### config.mk
export PLATFORM = ihp-sg13g2
export DESIGN_NAME = counter_prescaled
export DESIGN_NICKNAME = d
export VERILOG_FILES = /design/src/rtl/counter_prescaled.sv
export SDC_FILE = /design/constraint.sdc
export NUM_CORES = 1
export LEC_CHECK = 0
export BUFFER_PORTS_ARGS = -buffer_cell sg13g2_buf_2
export CORE_UTILIZATION = 50
export CTS_CLUSTER_DIAMETER = 120
export DETAILED_ROUTE_END_ITERATION = 10
export MAX_ROUTING_LAYER = Metal4
export PLACE_DENSITY = 0.73
export SYNTH_ARGS = -nofsm -noshare
export SYNTH_HDL_FRONTEND = slang
export SYNTH_SLANG_ARGS = --single-unit
### constraint.sdc
create_clock -name clk_i -period 1.24 [get_ports clk_i]
set_clock_uncertainty 0.05 [all_clocks]
set_input_delay 0.062 -clock clk_i [delete_from_list [all_inputs] [get_ports clk_i]]
set_output_delay 0.062 -clock clk_i [all_outputs]
set_load 0.02 [all_outputs]
### src/rtl/counter_prescaled.sv
// Bounded up/down counter driven by a free-running prescaler tick.
// The prescaler divides the system clock by DIV and produces a one-cycle tick. On each
// tick the counter steps by one in the requested direction, either wrapping or saturating
// at the [MIN_VAL, MAX_VAL] bounds. A synchronous load writes a clamped value.
module counter_prescaled #(
  parameter int unsigned WIDTH   = 6,
  parameter int unsigned MIN_VAL = 1,
  parameter int unsigned MAX_VAL = 63,
  parameter int unsigned DIV     = 100000000,
  parameter int unsigned PSC_W   = 32
) (
  input  logic             clk_i,
  input  logic             reset_i,
  input  logic             cnt_en_i,
  input  logic             up_dn_i,
  input  logic             sat_mode_i,
  input  logic             load_i,
  input  logic [WIDTH-1:0] load_val_i,
  output logic [WIDTH-1:0] cnt_o,
  output logic             tick_o,
  output logic             tc_o,
  output logic             at_max_o,
  output logic             at_min_o
);

  localparam logic [PSC_W-1:0] PscLast = PSC_W'(DIV - 1);
  localparam logic [WIDTH-1:0] MinV    = WIDTH'(MIN_VAL);
  localparam logic [WIDTH-1:0] MaxV    = WIDTH'(MAX_VAL);

  logic [PSC_W-1:0] psc_q, psc_d;
  logic             tick_q, tick_d;
  logic [WIDTH-1:0] cnt_q, cnt_d;
  logic             tc_q, tc_d;

  logic             psc_wrap;
  logic             step;
  logic             at_max, at_min;
  logic [WIDTH-1:0] load_clamped;

  assign at_max = (cnt_q == MaxV);
  assign at_min = (cnt_q == MinV);

  // A step uses the tick registered on the previous edge; load always wins over a step.
  assign step = tick_q & cnt_en_i & ~load_i;

  // Prescaler next state: count 0..DIV-1 and flag the wrap as the next tick.
  always_comb begin
    psc_wrap = (psc_q == PscLast);
    psc_d    = psc_wrap ? '0 : psc_q + PSC_W'(1);
    tick_d   = psc_wrap;
  end

  // Clamp the load value into the legal counter range.
  always_comb begin
    load_clamped = load_val_i;
    if (load_val_i < MinV) begin
      load_clamped = MinV;
    end else if (load_val_i > MaxV) begin
      load_clamped = MaxV;
    end
  end

  // Counter next state: load > step > hold; tc flags a step taken at the active bound.
  always_comb begin
    cnt_d = cnt_q;
    tc_d  = 1'b0;
    if (load_i) begin
      cnt_d = load_clamped;
    end else if (step) begin
      if (up_dn_i) begin
        if (at_max) begin
          cnt_d = sat_mode_i ? MaxV : MinV;
          tc_d  = 1'b1;
        end else begin
          cnt_d = cnt_q + WIDTH'(1);
        end
      end else begin
        if (at_min) begin
          cnt_d = sat_mode_i ? MinV : MaxV;
          tc_d  = 1'b1;
        end else begin
          cnt_d = cnt_q - WIDTH'(1);
        end
      end
    end
  end

  // State registers with synchronous active-high reset.
  always_ff @(posedge clk_i) begin
    if (reset_i) begin
      psc_q  <= '0;
      tick_q <= 1'b0;
      cnt_q  <= MinV;
      tc_q   <= 1'b0;
    end else begin
      psc_q  <= psc_d;
      tick_q <= tick_d;
      cnt_q  <= cnt_d;
      tc_q   <= tc_d;
    end
  end

  assign cnt_o    = cnt_q;
  assign tick_o   = tick_q;
  assign tc_o     = tc_q;
  assign at_max_o = at_max;
  assign at_min_o = at_min;

endmodule

==> impl_metrics.yaml <==
synthesis:
  syn_area_sq_um: 4200
  synth-simple-area-share: 0.291
  synth-compound-area-share: 0.0647
  yosysUniqueCellTypes: 32
  synth_comb_area_leader: "simple AND/OR/NAND/NOR gates"
  ys_warn_count: 1
  synth_cells: 261
  synth-seq-area-share: 0.466
  synth_seq_cells: 40
  synthXorXnorAreaFrac: 0.117
  ys.flop_type: "dfrbpq_1"
  muxShareOfSynthArea: 0.00864
  syn_area_per_cell_sq_um: 16.1
clocking:
  path_clk_slew_ns: 0.04
  cts_buffers: 9
  clock_path_buffers: 2
  cts_root_buf: "buf_4"
  clock_sinks: 40
  cts_tree: "built"
  clkLatencyLatePin_ns: 0.23
  htreeDepth: 3
cells_and_area:
  antenna_cells: 0
  area_delta_synth_final_pct: 28.7
  finalCoreUtilization: 0.682
  drive_above_1_share: 0.202
  fin_nets: 396
sta:
  setup_tns_ns: 0
  max_freq_mhz: 828
  hold_viol_final: 0
  fanout_violations: 0
  rsz0062_at_grt: "yes"
  maxSlewHeadroom: 0.887
  setup_viol: 0
  setup_ws_ns: 0.0327
  slew_violations: 0
  post-route-period-util: 0.974
  period_needed_ns: 1.21
  worst_pin_slew_ns: 0.283
routing:
  routed_via_density: 5.36
  drt_iter0_markers: 89
  post-route-drc-count: 0
  wl_per_cell_um: 19.2
  vias: 2049
  ant_nets: 0
  firstDrtPassIters: 4
  routed_wl_mm: 7.33
grt:
  grt_first_pass_wirelength_mm: 11.7
  grt_usage: 0.0905
  grt_pass1_vias: 2026
  grt_max_degree: 9
  overflow: 0
  busiest_layer: "Metal2"
  grt_util_metal3: 0.0961
  metal4_usage: 0
  antenna_found_initial: 0
  use_metal2: 0.174
floorplanning:
  num_tap_cells: 0
  row_count: 23
  fp.dieW_um: 127
  core_area_sq_um: 7930
  top_level_ports: 22
  die_h_um: 127
  dieArea_sq_um: 16000
  start_util: 0.530
power_and_ir_drop:
  pwr_density_cell_nw_per_um2: 461
  power_leakage_nw: 181
  power_mw: 2.49
  ir_worst_vdd_mv: 3.17
worst_setup_path:
  r2r_slack_ns: 0.03
  cp-end-kind: "flop"
  path_max_fanout: 7
  cp.required_ns: 1.30
  reg2reg_from: "psc_q[8]$_SDFF_PP0_"
  worstPathArrival_ns: 1.27
  path_cells: "and4_2, nand4_1, buf_4, buf_2, nor4_2, xnor2_1, nor2_1"
  worstSetupPathType: "reg2reg"
  max_stage_delay_ns: 0.20
  start_kind: "flop"
  setup.worst_path.start: "psc_q[8]$_SDFF_PP0_"
  slowest_stage: "dfrbpq_2"
placement:
  pre_cts_slack_ns: -0.0329
  numPortBuffers: 21
  dp_hpwl_mm: 5.67
  routabilityCongestion: 0.534
hold_path:
  hold_start: "load_val_i[2]"
  hold_path.class: "in2reg"
run:
  max_cap_viol_count: 0
outcome:
  status: "finished clean"
-- synth_stat cells, types with 4 or more instances --
library cell	instances	area (sq um)
a22oi_1	4	43.4
nand3_1	13	118
nor4_1	10	109
nand4_1	8	87.1
and4_1	4	58.1
nor3_1	15	136
buf_1	8	58.1
inv_1	10	54.4
nor2b_1	4	36.3
nor2_1	41	298
a21oi_1	7	63.5
xnor2_1	22	319
or2_1	6	54.4
xor2_1	12	174
nand2_1	17	123
o21ai_1	12	109
dfrbpq_1	40	1960
-- flip-flops by register name, indices dropped and copies added, names as in the netlist --
name,cells
tc_o,1
cnt_o,6
psc_q,32
tick_o,1
-- cells by family after synthesis --
| group | Yosys count |
|---|---|
| XOR/XNOR | 34 |
| buffers and inverters | 24 |
| AO/OA/AOI/OAI | 27 |
| AND/OR/NAND/NOR | 133 |
| other | 1 |
| flip-flops | 40 |
| multiplexers | 2 |
-- final timing paths --
check                                        endpoint  depth (start not counted)
worst max register to register   psc_q[26]$_SDFF_PP0_                          7
worst max-delay path             psc_q[26]$_SDFF_PP0_                          7
worst min-delay path            cnt_o[2]$_SDFFE_PP0P_                          3
worst min register to register   psc_q[16]$_SDFF_PP0_                          2
-- what timing repair did --
item | in CTS | in global routing
pin swaps | 1 | 21
endpoints found under the hold margin | 5 | 0
endpoints found under the setup margin | 24 | 30
gates resized for setup | 3 | 35
setup buffers | 0 | 8
hold buffers | 3 | 0
-- worst max-delay path: cells and delay by family (launching register included) --
family	cells	cell delay (ns)
and+or+nand+nor	4	0.50
buffers and inverters	2	0.23
DFF	1	0.20
xor gates and xnor gates	1	0.12
-- layer usage --
| metal | wire [um] | part of all wire |
|---|---|---|
| Metal2 | 4160 | 0.57 |
| Metal5 | 0 | 0 |
| Metal4 | 162 | 0.022 |
| Metal3 | 3010 | 0.41 |
-- metrics by stage --
stage | instance area [sq um] | instances | hold WS, ns
floorplan | 4490 | 300 | 0.131
global placement | 4970 | 362 | 0.213
detailed placement | 4970 | 362 | 0.216
CTS | 5170 | 374 | 0.0250
global route | 5410 | 382 | 0.0142
finish | 5410 | 382 | 0.0378
-- layout by cell type (no fill, tap or decap), types with 7 or more instances in the layout --
cell type	n
a21oi_1	7
buf_1	47
buf_2	29
buf_4	14
dfrbpq_1	32
dfrbpq_2	8
inv_1	10
nand2_1	16
nand3_1	13
nand4_1	8
nor2_1	41
nor3_1	8
nor3_2	7
nor4_2	9
o21ai_1	12
tiehi	40
xnor2_1	22
xor2_1	12
-- where the power goes --
part	total (mW)	switching [mW]	internal [mW]
clock	0.541	0.275	0.266
sequential	1.77	0.0113	1.76
combinational	0.177	0.102	0.0746
total	2.49	0.388	2.10
-- layout make-up --
class | count | area (sq um)
fillers | 402 | 2520
multi-input cells | 196 | 2160
flip-flops and latches | 40 | 1970
repair buffers | 87 | 797
tie cells | 40 | 290
clock buffers | 9 | 131
inverters | 10 | 54.4
(Power assumes the default switching activity.)
